## src/rtl/toggle_gen_pkg.sv

```systemverilog
// toggle_gen_pkg: shared types and helpers for the toggle_gen slice.
//   ch_state_e     - per-channel state (IDLE, RUN, PEND, DONE)
//   TG_RESET_LEVEL - default toggle_out level after reset / reconfiguration
//   tg_ch_w()      - channel-select width for a given channel count (min 1)
// Optional feature macro: TOGGLE_GEN_BURST_EN (burst counting, DONE state).
package toggle_gen_pkg;

  typedef enum logic [1:0] {
    ST_IDLE = 2'd0,
    ST_RUN  = 2'd1,
    ST_PEND = 2'd2,
    ST_DONE = 2'd3
  } ch_state_e;

  localparam logic TG_RESET_LEVEL = 1'b0;

  function automatic int unsigned tg_ch_w(input int unsigned n);
    int unsigned w;
    if (n <= 1) begin
      w = 1;
    end else begin
      w = $clog2(n);
    end
    return w;
  endfunction

endpackage

```

## src/rtl/toggle_gen_ch.sv

```systemverilog
// toggle_gen_ch: one square-wave channel of toggle_gen.
// Holds half-period P, up-counter C, staged period S and the channel state.
// With TOGGLE_GEN_BURST_EN defined it also holds the remaining-toggle count R,
// the staged burst value and the sticky done flag.
// Ports:
//   clk_i      clock, rising edge
//   rst_i      synchronous active-high reset
//   load_i     configuration accepted for this channel this cycle
//   period_i   requested half-period (0 = stop)
//   burst_i    requested toggle count (only with TOGGLE_GEN_BURST_EN)
//   en_i       count enable
//   out_o      registered square wave
//   pulse_o    one-cycle strobe on every toggle of out_o
//   done_o     sticky burst-complete flag (0 without TOGGLE_GEN_BURST_EN)
//   pend_o     a staged configuration is waiting for the toggle boundary
module toggle_gen_ch
  import toggle_gen_pkg::*;
#(
  parameter int unsigned CNT_W       = 16,
  parameter logic        RESET_LEVEL = TG_RESET_LEVEL
) (
  input  logic             clk_i,
  input  logic             rst_i,
  input  logic             load_i,
  input  logic [CNT_W-1:0] period_i,
`ifdef TOGGLE_GEN_BURST_EN
  input  logic [CNT_W-1:0] burst_i,
`endif
  input  logic             en_i,
  output logic             out_o,
  output logic             pulse_o,
  output logic             done_o,
  output logic             pend_o
);

  ch_state_e        state_q, state_d;
  logic [CNT_W-1:0] p_q, p_d;
  logic [CNT_W-1:0] c_q, c_d;
  logic [CNT_W-1:0] s_q, s_d;
  logic             out_q, out_d;
  logic             pulse_q, pulse_d;
`ifdef TOGGLE_GEN_BURST_EN
  logic [CNT_W-1:0] r_q, r_d;
  logic [CNT_W-1:0] sb_q, sb_d;
  logic             done_q, done_d;
`endif

  logic terminal;
  logic expire;

  assign terminal = (c_q == (p_q - 1'b1));

  always_ff @(posedge clk_i) begin
    if (rst_i) begin
      state_q <= ST_IDLE;
      p_q     <= '0;
      c_q     <= '0;
      s_q     <= '0;
      out_q   <= RESET_LEVEL;
      pulse_q <= 1'b0;
`ifdef TOGGLE_GEN_BURST_EN
      r_q     <= '0;
      sb_q    <= '0;
      done_q  <= 1'b0;
`endif
    end else begin
      state_q <= state_d;
      p_q     <= p_d;
      c_q     <= c_d;
      s_q     <= s_d;
      out_q   <= out_d;
      pulse_q <= pulse_d;
`ifdef TOGGLE_GEN_BURST_EN
      r_q     <= r_d;
      sb_q    <= sb_d;
      done_q  <= done_d;
`endif
    end
  end

  always_comb begin
    state_d = state_q;
    p_d     = p_q;
    c_d     = c_q;
    s_d     = s_q;
    out_d   = out_q;
    pulse_d = 1'b0;
    expire  = 1'b0;
`ifdef TOGGLE_GEN_BURST_EN
    r_d     = r_q;
    sb_d    = sb_q;
    done_d  = done_q;
`endif

    unique case (state_q)
      ST_IDLE, ST_DONE: begin
        if (load_i) begin
          p_d     = period_i;
          c_d     = '0;
          out_d   = RESET_LEVEL;
          state_d = (period_i != '0) ? ST_RUN : ST_IDLE;
`ifdef TOGGLE_GEN_BURST_EN
          r_d     = burst_i;
          done_d  = 1'b0;
`endif
        end
      end

      ST_RUN: begin
        if (en_i) begin
          if (terminal) begin
            c_d     = '0;
            out_d   = ~out_q;
            pulse_d = 1'b1;
`ifdef TOGGLE_GEN_BURST_EN
            // R==0 means free run; only a nonzero count is consumed.
            if (r_q != '0) begin
              r_d    = r_q - 1'b1;
              expire = (r_q == {{(CNT_W-1){1'b0}}, 1'b1});
            end
`endif
          end else begin
            c_d = c_q + 1'b1;
          end
        end
        if (load_i) begin
          if (expire) begin
            // Burst ends on this toggle, which is already the boundary the
            // new configuration waits for: apply it now, keeping the
            // post-toggle level, instead of staging it.
            p_d     = period_i;
            c_d     = '0;
            state_d = (period_i != '0) ? ST_RUN : ST_IDLE;
`ifdef TOGGLE_GEN_BURST_EN
            r_d     = burst_i;
`endif
          end else begin
            s_d     = period_i;
            state_d = ST_PEND;
`ifdef TOGGLE_GEN_BURST_EN
            sb_d    = burst_i;
`endif
          end
        end else if (expire) begin
          state_d = ST_DONE;
`ifdef TOGGLE_GEN_BURST_EN
          done_d  = 1'b1;
`endif
        end
      end

      ST_PEND: begin
        if (!en_i) begin
          // Not counting, so no boundary to wait for: apply as from IDLE.
          p_d     = s_q;
          c_d     = '0;
          out_d   = RESET_LEVEL;
          state_d = (s_q != '0) ? ST_RUN : ST_IDLE;
`ifdef TOGGLE_GEN_BURST_EN
          r_d     = sb_q;
`endif
        end else if (terminal) begin
          // Normal toggle with the old period, then switch to the staged one.
          p_d     = s_q;
          c_d     = '0;
          out_d   = ~out_q;
          pulse_d = 1'b1;
          state_d = (s_q != '0) ? ST_RUN : ST_IDLE;
`ifdef TOGGLE_GEN_BURST_EN
          r_d     = sb_q;
`endif
        end else begin
          c_d = c_q + 1'b1;
        end
      end
    endcase
  end

  assign out_o   = out_q;
  assign pulse_o = pulse_q;
  assign pend_o  = (state_q == ST_PEND);
`ifdef TOGGLE_GEN_BURST_EN
  assign done_o  = done_q;
`else
  assign done_o  = 1'b0;
`endif

endmodule

```

## src/rtl/toggle_gen.sv

```systemverilog
// toggle_gen: multi-channel programmable square-wave generator.
// Each channel flips toggle_out every P enabled cycles; P is reprogrammed
// through a valid/ready port and takes effect at the next toggle boundary.
// Optional feature macro: TOGGLE_GEN_BURST_EN (per-channel burst count, done).
// Ports:
//   clock         clock, rising edge
//   reset         synchronous active-high reset
//   cfg_valid     configuration request
//   cfg_ready     request accepted when cfg_valid && cfg_ready
//   cfg_ch        target channel (out-of-range requests are accepted and dropped)
//   cfg_period    half-period in cycles, 0 stops the channel
//   cfg_burst     toggle count for burst mode (unused without TOGGLE_GEN_BURST_EN)
//   ch_en         per-channel count enable
//   toggle_out    registered square waves
//   toggle_pulse  one-cycle strobe per toggle_out change
//   done          sticky burst-complete flags (0 without TOGGLE_GEN_BURST_EN)
module toggle_gen
  import toggle_gen_pkg::*;
#(
  parameter int unsigned NUM_CH      = 4,
  parameter int unsigned CNT_W       = 16,
  parameter int unsigned CH_W        = tg_ch_w(NUM_CH),
  parameter logic        RESET_LEVEL = TG_RESET_LEVEL
) (
  input  logic              clock,
  input  logic              reset,
  input  logic              cfg_valid,
  output logic              cfg_ready,
  input  logic [CH_W-1:0]   cfg_ch,
  input  logic [CNT_W-1:0]  cfg_period,
  input  logic [CNT_W-1:0]  cfg_burst,
  input  logic [NUM_CH-1:0] ch_en,
  output logic [NUM_CH-1:0] toggle_out,
  output logic [NUM_CH-1:0] toggle_pulse,
  output logic [NUM_CH-1:0] done
);

  logic [NUM_CH-1:0] load;
  logic [NUM_CH-1:0] pend;

  // Ready defaults high so out-of-range channel selects are accepted and dropped.
  always_comb begin
    cfg_ready = 1'b1;
    load      = '0;
    for (int unsigned i = 0; i < NUM_CH; i++) begin
      if (cfg_ch == CH_W'(i)) begin
        cfg_ready = !pend[i];
        load[i]   = cfg_valid && !pend[i];
      end
    end
  end

`ifndef TOGGLE_GEN_BURST_EN
  logic [CNT_W-1:0] cfg_burst_unused;
  assign cfg_burst_unused = cfg_burst;
`endif

  for (genvar g = 0; g < NUM_CH; g++) begin : g_ch
    toggle_gen_ch #(
      .CNT_W       (CNT_W),
      .RESET_LEVEL (RESET_LEVEL)
    ) u_ch (
      .clk_i    (clock),
      .rst_i    (reset),
      .load_i   (load[g]),
      .period_i (cfg_period),
`ifdef TOGGLE_GEN_BURST_EN
      .burst_i  (cfg_burst),
`endif
      .en_i     (ch_en[g]),
      .out_o    (toggle_out[g]),
      .pulse_o  (toggle_pulse[g]),
      .done_o   (done[g]),
      .pend_o   (pend[g])
    );
  end

endmodule

```

## config.mk

```make
export PLATFORM = ihp-sg13g2
export DESIGN_NAME = toggle_gen
export DESIGN_NICKNAME = d
export VERILOG_FILES = /design/src/rtl/toggle_gen_pkg.sv /design/src/rtl/toggle_gen_ch.sv /design/src/rtl/toggle_gen.sv
export SDC_FILE = /design/constraint.sdc
export NUM_CORES = 1
export LEC_CHECK = 0
export BUFFER_PORTS_ARGS = -buffer_cell sg13g2_buf_2
export CAP_MARGIN = 20
export CELL_PAD_IN_SITES_DETAIL_PLACEMENT = 1
export CELL_PAD_IN_SITES_GLOBAL_PLACEMENT = 2
export CORE_MARGIN = 20
export CORE_UTILIZATION = 41
export CTS_CLUSTER_SIZE = 7
export DETAILED_ROUTE_END_ITERATION = 7
export PLACE_DENSITY = 0.79
export SLEW_MARGIN = 20
export SYNTH_ARGS = -nofsm -noshare
export SYNTH_HDL_FRONTEND = slang
export SYNTH_SLANG_ARGS = --single-unit
```

## constraint.sdc

```tcl
create_clock -name clock -period 2.25 [get_ports clock]
set_input_delay 0.45 -clock clock [delete_from_list [all_inputs] [get_ports clock]]
set_output_delay 0.45 -clock clock [all_outputs]
set_load 0.02 [all_outputs]
```

# Yosys cells after proc, flatten, opt, wreduce, memory -nomap -nowiden
# Index checks and enable logic that the tools add are counted.
totals:
  reg_bits: 208
  word_cells: 222
classes:
  add_sub_neg: 8
  eq_ne: 35
  mux: 93
  n_bitwise: 12
  reduce_logical: 50
op_table:
  columns: ["operator", "n"]
  rows:
  - ["16-bit two-way mux", 28]
  - ["16-bit one-hot mux with 3 select lines", 4]
  - ["16-bit one-hot mux with 2 select lines", 4]
  - ["16-bit nonzero test", 5]
  - ["16-bit by 1-bit adder with 16-bit output, second input constant", 4]
  - ["16-bit == test", 4]
  - ["16-bit by 1-bit subtractor with 16-bit output, second input constant", 4]
  - ["1-bit two-way mux", 33]
  - ["2-bit two-way mux", 16]
  - ["2-bit one-hot mux with 3 select lines", 4]
  - ["3-bit AND reduction", 8]
  - ["2-bit == test, second input constant", 10]
  - ["2-bit by 1-bit != test with 1-bit output, second input constant", 8]
  - ["2-bit AND reduction", 8]
  - ["2-bit OR reduction", 8]
  - ["3-bit != test, second input constant", 4]
  - ["1-bit inverter", 12]
  - ["1-bit one-hot mux with 3 select lines", 4]
  - ["3-bit OR reduction", 4]
  - ["2-bit by 1-bit == test with 1-bit output, second input constant", 5]
  - ["2-bit logical NOT", 5]
  - ["2-bit != test, second input constant", 4]
  - ["2-bit nonzero test", 4]
  - ["1-bit logical AND", 4]
  - ["1-bit logical NOT", 4]

# Longest topological paths before layout
# Gate-level depths: netlist (run 1).
logic_depth:
  depth_word: 6
  depth_mapped: 12

# Modules after synthesis
# From an unflattened synthesis (run 1), not the netlist that was laid out.
unflattened:
  cells_unflattened: 1507
  area_unflattened_um2: 23354.6
by_module_without_submodules:
  columns: ["mod", "n_inst", "cells_per_inst", "area_each_um2", "seq_area_each_um2"]
  rows:
  - ["toggle_gen_ch (g_ch[0].u_ch ...)", 3, 371, 5813.3, 2547.4]
  - ["toggle_gen_ch (g_ch[1].u_ch)", 1, 385, 5813.2, 2547.4]
  - ["toggle_gen", 1, 9, 101.6, 0.0]

# Least setup slack after synthesis (run 1)
# No wires, ideal clock.
synth_timing:
  kind: "input to register"
  start: "in cfg_ch[0]"
  end: "reg g_ch[2].u_ch.c_q[15]"
  setup_ns: 0.130
  arrival_ns: 1.844
  required_time_ns: 2.120
  setup_slack_ns: 0.277
  cell_stages: 11
  path_buffers: 3
  path_cell_list: "buf_2 > nand3b_1 > buf_2 > mux2_1 > a221oi_1 > and4_1 > buf_2 > and4_1 > nand3_1 > xor2_1 > nor3_1"
synth_between:
  elab_chain_cells: 4
synth_rtl:
  columns: ["item", "line", "rtl"]
  rows:
  - ["start, declared", "toggle_gen.sv:29", "input logic [CH_W-1:0] cfg_ch,"]
  - ["2-bit == test", "toggle_gen.sv:46", "if (cfg_ch == CH_W'(i)) begin"]
  - ["1-bit two-way mux", "toggle_gen.sv:46", null]
  - ["2-bit by 1-bit != test with 1-bit output (no line)", null, null]
  - ["2-bit AND reduction (no line)", null, null]
  - ["end signal, assigned", "toggle_gen_ch.sv:57", "c_q <= '0;"]
  - ["end signal, assigned", "toggle_gen_ch.sv:69", "c_q <= c_d;"]
  - ["end, declared", "toggle_gen_ch.sv:38", "logic [CNT_W-1:0] c_q, c_d;"]
# Every way passes these cells.
# A chain may end at the register's enable or synchronous reset.

# Worst setup path in the final report (run 1)
layout_timing:
  start: "reg g_ch[1].u_ch.p_q[4]"
  end: "reg g_ch[1].u_ch.c_q[3]"
layout_between:
  elab_chain_cells: 5
  word_cells_on_any_way: 6
layout_rtl:
  columns: ["item", "line", "rtl"]
  rows:
  - ["start, declared", "toggle_gen_ch.sv:37", "logic [CNT_W-1:0] p_q, p_d;"]
  - ["start signal, assigned", "toggle_gen_ch.sv:68", "p_q <= p_d;"]
  - ["16-bit by 1-bit subtractor with 16-bit output *", "toggle_gen_ch.sv:51", "assign terminal = (c_q == (p_q - 1'b1));"]
  - ["16-bit == test *", "toggle_gen_ch.sv:51", null]
  - ["16-bit two-way mux *", "toggle_gen_ch.sv:111, toggle_gen_ch.sv:162", null]
  - ["16-bit two-way mux, on equally long branches", "toggle_gen_ch.sv:153, toggle_gen_ch.sv:110", null]
  - ["16-bit one-hot mux with 3 select lines *", "toggle_gen_ch.sv:95", "unique case (state_q)"]
  - ["end signal, assigned", "toggle_gen_ch.sv:57", null]
  - ["end signal, assigned", "toggle_gen_ch.sv:69", null]
  - ["end, declared", "toggle_gen_ch.sv:38", null]
# Mark *: on every way between the ends. The rest lies on a longest branch, timed or not. The select of a mux whose other input is x is not followed.

==> results.sh, run 1 <==
export IMPL_cts_buffers=39
export IMPL_portBuffers=33
export IMPL_cts_root_buf="buf_8"
export IMPL_cts_tree="done"
export IMPL_slew_headroom=0.8143
export IMPL_layout_nets=1922
export IMPL_core_region_area_um2=57730
export IMPL_htree_levels=3
export IMPL_seq_area_frac_synth=0.4215
export IMPL_drt_pass1_iterations=4
export IMPL_syn_cell_area_um2=24170
export IMPL_irDropWorstVdd_mv=5.780
export IMPL_crit_path_start_kind="register"
export IMPL_drtAntennaViolNets=0
export IMPL_p_leak_uw=1.845
export IMPL_setup_viol=0
export IMPL_post_route_cells_drive_above_1_share=0.07067
export IMPL_cts_max_path_buffers=3
export IMPL_grt_pass1_wl_mm=78.80
export IMPL_finalCritPeriodShare=0.9141
export IMPL_tightest_slew_ps=465.6
export IMPL_via_count=10968
export IMPL_grt_pass1_vias=11822
export IMPL_fmax_mhz=486.2
export IMPL_ys_ff_latch=208
export IMPL_fin_skew_ps=6.299
export IMPL_clk_latency_ps=290
export IMPL_wl_per_cell_um=26.74
export IMPL_status="complete, no violations"
export IMPL_path_class="reg2reg"
export IMPL_syn2layout_area_growth_pct=13.15
export IMPL_report_final_slew_viol_count=0
export IMPL_path_max_fanout=7
export IMPL_rsz0062_at_grt="false"
export IMPL_grt_antenna_before_repair=0
export IMPL_tap_cells=0
export IMPL_ys_warn_count=1
export IMPL_stdcell_area_um2=27350
export IMPL_cts_hold_buf=0
export IMPL_gr_total_overflow=0
export IMPL_ios=54
export IMPL_hp_class="reg2reg"
export IMPL_drc_errors=0
export IMPL_vias_per_cell=5.828
export IMPL_dieArea_um2=79980
export IMPL_fin_tns_setup_ps=0
export IMPL_dieHeight_um=282.8
export IMPL_hpwl_mm=38.87
export IMPL_drt_iter0_drc=467
export IMPL_routed_wl_mm=50.32
export IMPL_start_util=0.4188
export IMPL_synthCells=1599
export IMPL_grt_use_total=0.08189
export IMPL_ys_flop_type="dfrbpq_1"
export IMPL_clk_transition_reported_paths_ps=20
export IMPL_power_density_nw_per_um2=349.7
export IMPL_arrival_ps=2220
export IMPL_cp_end_kind="register"
export IMPL_placed_area_um2=25640
export IMPL_drv_fanout=0
export IMPL_clock_sinks=208
export IMPL_avgSynthCellArea_um2=15.12
export IMPL_grt_start_max_net_pins=9
export IMPL_hold_viol_final=0
export IMPL_antennaDiodeCount=0
export IMPL_rows=63
export IMPL_gp_congestion=0.4567
export IMPL_period_minus_slack_ps=2057
export IMPL_drv_cap=0
export IMPL_ys_types=41
export IMPL_required_ps=2420
export IMPL_die_w_um=282.8
worst max-delay path, stage by stage, from the launching register on:
cell and delay, ps:
dfrbpq_1 220, nor4_1 290, nand3_1 200, mux2_2 190, a221oi_1 160, nand4_1 210
or2_1 220, a21oi_2 230, buf_1 160, nor3_1 50
placed cells by master (no fill, tap or decap), types with 2 or more instances in the layout:
master and instances:
a21oi_1 137, nor2_1 112, nor2b_2 2, inv_1 29, nand3b_1 22, a21o_1 11, tielo 4, nor2b_1 68
buf_16 32, buf_4 3, and3_1 4, nand2b_1 23, nand2_2 2, or3_1 4, a221oi_1 18, nand3_1 35
buf_8 14, nor3_1 124, mux2_2 4, and2_1 109, buf_1 146, a22oi_1 11, mux2_1 45, nand4_1 27
buf_2 38, nor3_2 27, dfrbpq_1 208, tiehi 208, a21oi_2 3, nor4_2 5, nor4_1 38, and4_1 22
xor2_1 61, o21ai_1 23, xnor2_1 53, or2_1 12, nand2_1 193
area by class of cell:
cell class	instances	area [um^2]
Tie cell	212	1539
Multi-Input combinational cell	1199	12230
Inverter	29	157.9
Clock inverter	1	7.258
Clock buffer	41	1664
Fill cell	4051	30370
Sequential cell	208	10190
Timing Repair Buffer	192	1566
path summary, 6_finish.rpt:
path / startpoint / end / slack [ps] / cells after the start
worst max-delay path: g_ch[1].u_ch.p_q[4] / g_ch[1].u_ch.c_q[3] / 190 / 9
worst max register to register: g_ch[1].u_ch.p_q[4] / g_ch[1].u_ch.c_q[3] / 190 / 9
worst min-delay path: g_ch[1].u_ch.s_q[2] / g_ch[1].u_ch.s_q[2] / 310 / 2
worst min register to register: g_ch[1].u_ch.s_q[2] / g_ch[1].u_ch.s_q[2] / 310 / 2
Yosys cell counts (27+ instances only):
cell type	n	share of area
inv_1	29	0.0065
nor3_1	124	0.047
nor2b_1	68	0.026
xnor2_1	53	0.032
nor2_1	112	0.034
nor4_1	38	0.017
a21oi_1	137	0.051
and2_1	109	0.041
nand2_1	193	0.058
nand4_1	27	0.012
buf_1	116	0.035
mux2_1	45	0.034
dfrbpq_1	208	0.42
xor2_1	61	0.037
nand3_1	35	0.013
nor3_2	27	0.018
kinds of logic after synthesis:
logic type | count (synthesis) | share of synthesized area
xor+xnor | 114 | 0.06845
flops | 208 | 0.4215
compound gates | 203 | 0.08337
mux | 50 | 0.03866
simple gates | 832 | 0.3154
buf+inv | 190 | 0.07198
other cells | 2 | 0.0006005
power by group:
group          internal, uW  switching (uW)  total [uW]
Sequential             5120            63.1        5180
Combinational           341             461         802
Clock                  2360            1220        3580
Total                  7820            1750        9570
state kept, by name, summed over array words and instances (netlist names):
| name | cells |
|---|---|
| g_ch.u_ch.pulse_o | 4 |
| g_ch.u_ch.state_q | 8 |
| g_ch.u_ch.c_q | 64 |
| g_ch.u_ch.out_o | 4 |
| g_ch.u_ch.s_q | 64 |
| g_ch.u_ch.p_q | 64 |
what timing repair did:
item | in CTS | in global routing
resized for setup | 0 | 0
endpoints found under the hold margin | 0 | 0
setup buffers | 0 | 4
endpoints found under the setup margin | 0 | 15
per-layer routing:
metal / vias to the layer above / track usage / wire [um]
Metal5: - / 0 / 0
Metal2: 4939 / 0.2172 / 28560
Metal4: 0 / 0.0009666 / 1485
Metal1: 5926 / - / -
Metal3: 103 / 0.1200 / 20280
through the flow:
stage                     std cells    util  setup WS [ps]  hold slack [ps]  power [uW]
after floorplan                1809       -          276.8            286.5        5830
after global placement         1836  0.4441          78.51            301.6        5999
after detailed placement       1836  0.4441          33.15            308.5        6018
after CTS                      1878  0.4731          52.00            315.3        9607
after global routing           1882  0.4738          7.343            332.0        9858
final                          1882  0.4738          193.2            313.4        9566
No activity file was read; power rests on OpenSTA's default activity.
==> inputs of run 2 (changes only) <==
==> constraint.sdc (replaced) <==
create_clock -name clock -period 2.25 [get_ports clock]
set_input_delay 0.225 -clock clock [delete_from_list [all_inputs] [get_ports clock]]
set_output_delay 0.225 -clock clock [all_outputs]
set_load 0.02 [all_outputs]
==> run 2 against run 1 <==
Register-to-register slack barely moved. Core utilization shrank 0.21 points. Via count decreased by 0.50%. Critical endpoint is now g_ch[1].u_ch.c_q[2]. Hold slack got worse by 180 ps. Largest power group unchanged.
==> results.sh, run 2 (synthesized netlist as in run 1, its figures left out) <==
export IMPL_hold_viol_final=0
export IMPL_fin_hold_ws_ps=131.5
export IMPL_dieHeight_um=282.8
export IMPL_irDropWorstVdd_mv=5.897
export IMPL_via_count=10913
export IMPL_finalPower_uw=9532
export IMPL_period_minus_slack_ps=2068
export IMPL_final_cell_mix="dfrbpq_1, tiehi, nand2_1, a21oi_1, buf_1"
export IMPL_drt_iter0_drc=389
export IMPL_fin_skew_ps=12.22
export IMPL_post_route_cells_drive_above_1_share=0.07242
export IMPL_drv_cap=0
export IMPL_grt_start_max_net_pins=9
export IMPL_ios=54
export IMPL_critPathMaxStageDelay_ps=280
export IMPL_fillers=4004
export IMPL_p_leak_uw=1.863
export IMPL_grt_pass1_vias=11698
export IMPL_htree_levels=3
export IMPL_cts_max_path_buffers=3
export IMPL_layout_nets=1904
export IMPL_wl_per_cell_um=26.42
export IMPL_syn2layout_area_growth_pct=12.65
export IMPL_rsz0062_at_grt="false"
export IMPL_vias_per_cell=5.855
export IMPL_cts_root_buf="buf_8"
export IMPL_tap_cells=0
export IMPL_slew_headroom=0.8250
export IMPL_final_util=0.4718
export IMPL_clk_latency_ps=300
export IMPL_core_region_area_um2=57730
export IMPL_grt_use_total=0.08103
export IMPL_antennaDiodeCount=0
export IMPL_arrival_ps=2230
export IMPL_cp_end_kind="register"
export IMPL_drc_errors=0
export IMPL_ctsResizeCount=0
export IMPL_clk_transition_reported_paths_ps=30
export IMPL_grt_antenna_before_repair=0
export IMPL_gr_total_overflow=0
export IMPL_gp_congestion=0.4571
export IMPL_hp_class="in2reg"
export IMPL_routed_wl_mm=49.24
export IMPL_power_density_nw_per_um2=350.0
export IMPL_start_util=0.4188
export IMPL_clock_sinks=208
export IMPL_cts_hold_buf=0
export IMPL_path_max_fanout=6
export IMPL_slowest_stage="nor4_1"
export IMPL_hpwl_mm=38.25
export IMPL_required_ps=2420
export IMPL_cts_buffers=39
export IMPL_rows=63
export IMPL_die_w_um=282.8
export IMPL_setup_viol=0
export IMPL_place_inst=1822
export IMPL_cts_tree="done"
export IMPL_drv_fanout=0
export IMPL_status="complete, no violations"
export IMPL_finalCritPeriodShare=0.9192
export IMPL_post_cts_repair_setup_buffers=0
export IMPL_drt_pass1_iterations=5
export IMPL_crit_path_start_kind="register"
export IMPL_fmax_mhz=483.5
export IMPL_crit_chain="nor4_1 > nand3_1 > mux2_2 > a221oi_1 > nand4_1 > or2_1 > a21oi_2 > buf_1 > nor3_1"
export IMPL_grt_pass1_wl_mm=78.16
export IMPL_dieArea_um2=79980
export IMPL_fin_tns_setup_ps=0
export IMPL_path_class="reg2reg"
export IMPL_tightest_slew_ps=438.7
export IMPL_drtAntennaViolNets=0
export IMPL_reg_top3="g_ch.u_ch.c_q: 64 flops, g_ch.u_ch.p_q: 64 flops, g_ch.u_ch.s_q: 64 flops"
export IMPL_instances_no_fill=1864
export IMPL_report_final_slew_viol_count=0
export IMPL_portBuffers=33
-- run 2: power by group --
group / total (uW) / switching, uW / internal (uW)
Combinational: 792 / 460 / 332
Clock: 3550 / 1200 / 2360
Sequential: 5190 / 66.3 / 5120
Total: 9530 / 1720 / 7810
-- run 2: layout make-up --
class                   count  area, um^2  share of cell area
tie cells                 212        1539             0.05650
multi-input cells        1199       12250              0.4499
inverters                  29       157.9            0.005797
clock inverters             1       7.258           0.0002665
flip-flops and latches    208       10190              0.3742
clock buffers              41        1664             0.06110
repair buffers            174        1424             0.05230
-- run 2: final timing paths --
path                                        endpoint  depth (start not counted)                  from  slack [ps]
worst min register to register  g_ch[3].u_ch.s_q[13]                          2  g_ch[3].u_ch.s_q[13]         310
worst min-delay path            g_ch[3].u_ch.pulse_o                          2              ch_en[3]         130
worst max-delay path             g_ch[1].u_ch.c_q[2]                          9   g_ch[1].u_ch.p_q[4]         180
worst max register to register   g_ch[1].u_ch.c_q[2]                          9   g_ch[1].u_ch.p_q[4]         180
-- run 2: metrics by stage --
step                      instance area (um^2)  worst slack, ps
after floorplan                          25700            476.7
after global placement                   25540            211.5
after detailed placement                 25540            167.7
after CTS                                27210            155.8
after global routing                     27230            5.875
final                                    27230            181.8
-- run 2: metal layers --
metal | up-vias | routed length [um] | track usage
Metal3 | 119 | 20200 | 0.1205
Metal4 | 0 | 1047 | 0.001235
Metal5 | - | 0 | 0
Metal1 | 5891 | - | -
Metal2 | 4903 | 28000 | 0.2124
-- run 2: critical path: cells and delay by family, from the launching register on --
kind | cells | cell delay (ps)
DFF | 1 | 220
buffers and inverters | 1 | 150
muxes | 1 | 190
AOI/OAI and AO/OA | 2 | 410
and+or+nand+nor | 5 | 980
==> inputs of run 3 (changes only) <==
CTS_CLUSTER_SIZE = unset   (was 7)
clock period = 2.5 ns   (was 2.25 ns; I/O delays follow)
==> run 3 against run 2 <==
Total power shrank 15%. Combinational power fell by 12%. Via count fell by 0.82%. Sequential share of layout area up 0.58 points. Sequential power decreased by 10%. Largest power group unchanged. Highest routed layer unchanged.
==> results.sh, run 3 (synthesized netlist as in run 1, its figures left out) <==
export IMPL_status="complete, no violations"
export IMPL_finalCritPeriodShare=0.8588
export IMPL_cts_buffers=31
export IMPL_gp_congestion=0.4565
export IMPL_drtAntennaViolNets=0
export IMPL_irDropWorstVdd_mv=9.089
export IMPL_syn2layout_area_growth_pct=10.93
export IMPL_hp_class="in2reg"
export IMPL_rsz0062_at_grt="false"
export IMPL_via_count=10823
export IMPL_wl_per_cell_um=26.04
export IMPL_grt_antenna_before_repair=0
export IMPL_p_leak_uw=1.875
export IMPL_reg_top3="g_ch.u_ch.c_q: 64 flops, g_ch.u_ch.p_q: 64 flops, g_ch.u_ch.s_q: 64 flops"
export IMPL_hpwl_mm=37.70
export IMPL_cts_root_buf="buf_8"
export IMPL_arrival_ps=2320
export IMPL_slew_headroom=0.8139
export IMPL_final_cell_mix="dfrbpq_1, tiehi, nand2_1, a21oi_1, buf_1"
export IMPL_critPathMaxStageDelay_ps=310
export IMPL_cp_top_family="simple AND/OR/NAND/NOR gates"
export IMPL_slowest_stage="nor4_2"
export IMPL_hold_viol_final=0
export IMPL_cts_hold_buf=0
export IMPL_path_buf_inv=2
export IMPL_dieHeight_um=282.8
export IMPL_die_w_um=282.8
export IMPL_power_density_nw_per_um2=302.6
export IMPL_report_final_slew_viol_count=0
export IMPL_crit_path_start_kind="register"
export IMPL_tap_cells=0
export IMPL_grt_use_total=0.07882
export IMPL_fin_hold_ws_ps=146.3
export IMPL_period_minus_slack_ps=2147
export IMPL_start_util=0.4188
export IMPL_fillers=4031
export IMPL_tightest_slew_ps=466.7
export IMPL_clock_sinks=208
export IMPL_layout_nets=1887
export IMPL_clk_latency_ps=310
export IMPL_drt_pass1_iterations=4
export IMPL_grt_pass1_wl_mm=76.80
export IMPL_fin_tns_setup_ps=0
export IMPL_setup_viol=0
export IMPL_required_ps=2670
export IMPL_portBuffers=33
export IMPL_crit_chain="nor4_2 > nand3_1 > mux2_2 > a221oi_1 > nand4_1 > o21ai_1 > buf_2 > buf_8 > nor2_1 > nor3_1"
export IMPL_vias_per_cell=5.863
export IMPL_grt_pass1_vias=11590
export IMPL_htree_levels=2
export IMPL_fmax_mhz=465.8
export IMPL_drv_cap=0
export IMPL_routed_wl_mm=48.07
export IMPL_core_region_area_um2=57730
export IMPL_drt_iter0_drc=486
export IMPL_dieArea_um2=79980
export IMPL_grt_start_max_net_pins=9
export IMPL_cts_tree="done"
export IMPL_post_route_cells_drive_above_1_share=0.06338
export IMPL_drv_fanout=0
export IMPL_ios=54
export IMPL_path_max_fanout=8
export IMPL_path_class="reg2reg"
export IMPL_drc_errors=0
export IMPL_antennaDiodeCount=0
export IMPL_ctsResizeCount=0
export IMPL_gr_total_overflow=0
export IMPL_cts_max_path_buffers=3
export IMPL_final_util=0.4645
export IMPL_clk_transition_reported_paths_ps=30
export IMPL_rows=63
export IMPL_post_cts_repair_setup_buffers=0
export IMPL_fin_skew_ps=7.205
export IMPL_cp_end_kind="register"
## run 3: cell count changes in the layout (fill, tap and decap cells not counted), sizes merged
cell	change
inv	-1
buf	-17
## run 3: worst min-delay path: stages
cell     delay, ps
buf_2           80
nand2_1         50
nor3_1          40
## run 3: area by class of cell
cell class / count / area, um^2 / area share
tie cells: 212 / 1539 / 0.05738
repair buffers: 165 / 1312 / 0.04892
flip-flops and latches: 208 / 10190 / 0.3800
multi-input cells: 1199 / 12230 / 0.4561
inverters: 29 / 157.9 / 0.005887
clock buffers: 33 / 1388 / 0.05176
## run 3: path summary, 6_finish.rpt
path / startpoint / end / slack, ps / cells after the start
max: g_ch[1].u_ch.p_q[1] / g_ch[1].u_ch.p_q[11] / 350 / 10
min: ch_en[2] / g_ch[2].u_ch.pulse_o / 150 / 3
max reg2reg: g_ch[1].u_ch.p_q[1] / g_ch[1].u_ch.p_q[11] / 350 / 10
min reg2reg: g_ch[0].u_ch.s_q[1] / g_ch[0].u_ch.s_q[1] / 310 / 2
## run 3: per-stage QoR
stage | total power (uW) | std cells | area [um^2] | worst slack [ps]
global route | 8375 | 1846 | 26820 | 104.1
finish | 8114 | 1846 | 26820 | 353.0
floorplan | 5247 | 1809 | 25700 | 726.7
global placement | 5383 | 1813 | 25430 | 310.1
CTS | 8168 | 1846 | 26820 | 277.1
detailed placement | 5400 | 1813 | 25430 | 290.3
## run 3: power by group
part / switching [uW] / internal, uW / total, uW
combinational: 405 / 291 / 696
sequential: 59.8 / 4610 / 4670
clock: 988 / 1760 / 2750
total: 1450 / 6660 / 8110
## run 3: routing by layer
metal / wire, um / part of all wire / vias up / track usage
Metal1: - / - / 5854 / -
Metal2: 26690 / 0.56 / 4868 / 0.2040
Metal3: 20100 / 0.42 / 101 / 0.1202
Metal4: 1271 / 0.026 / 0 / 0
Metal5: 0 / 0 / - / 0
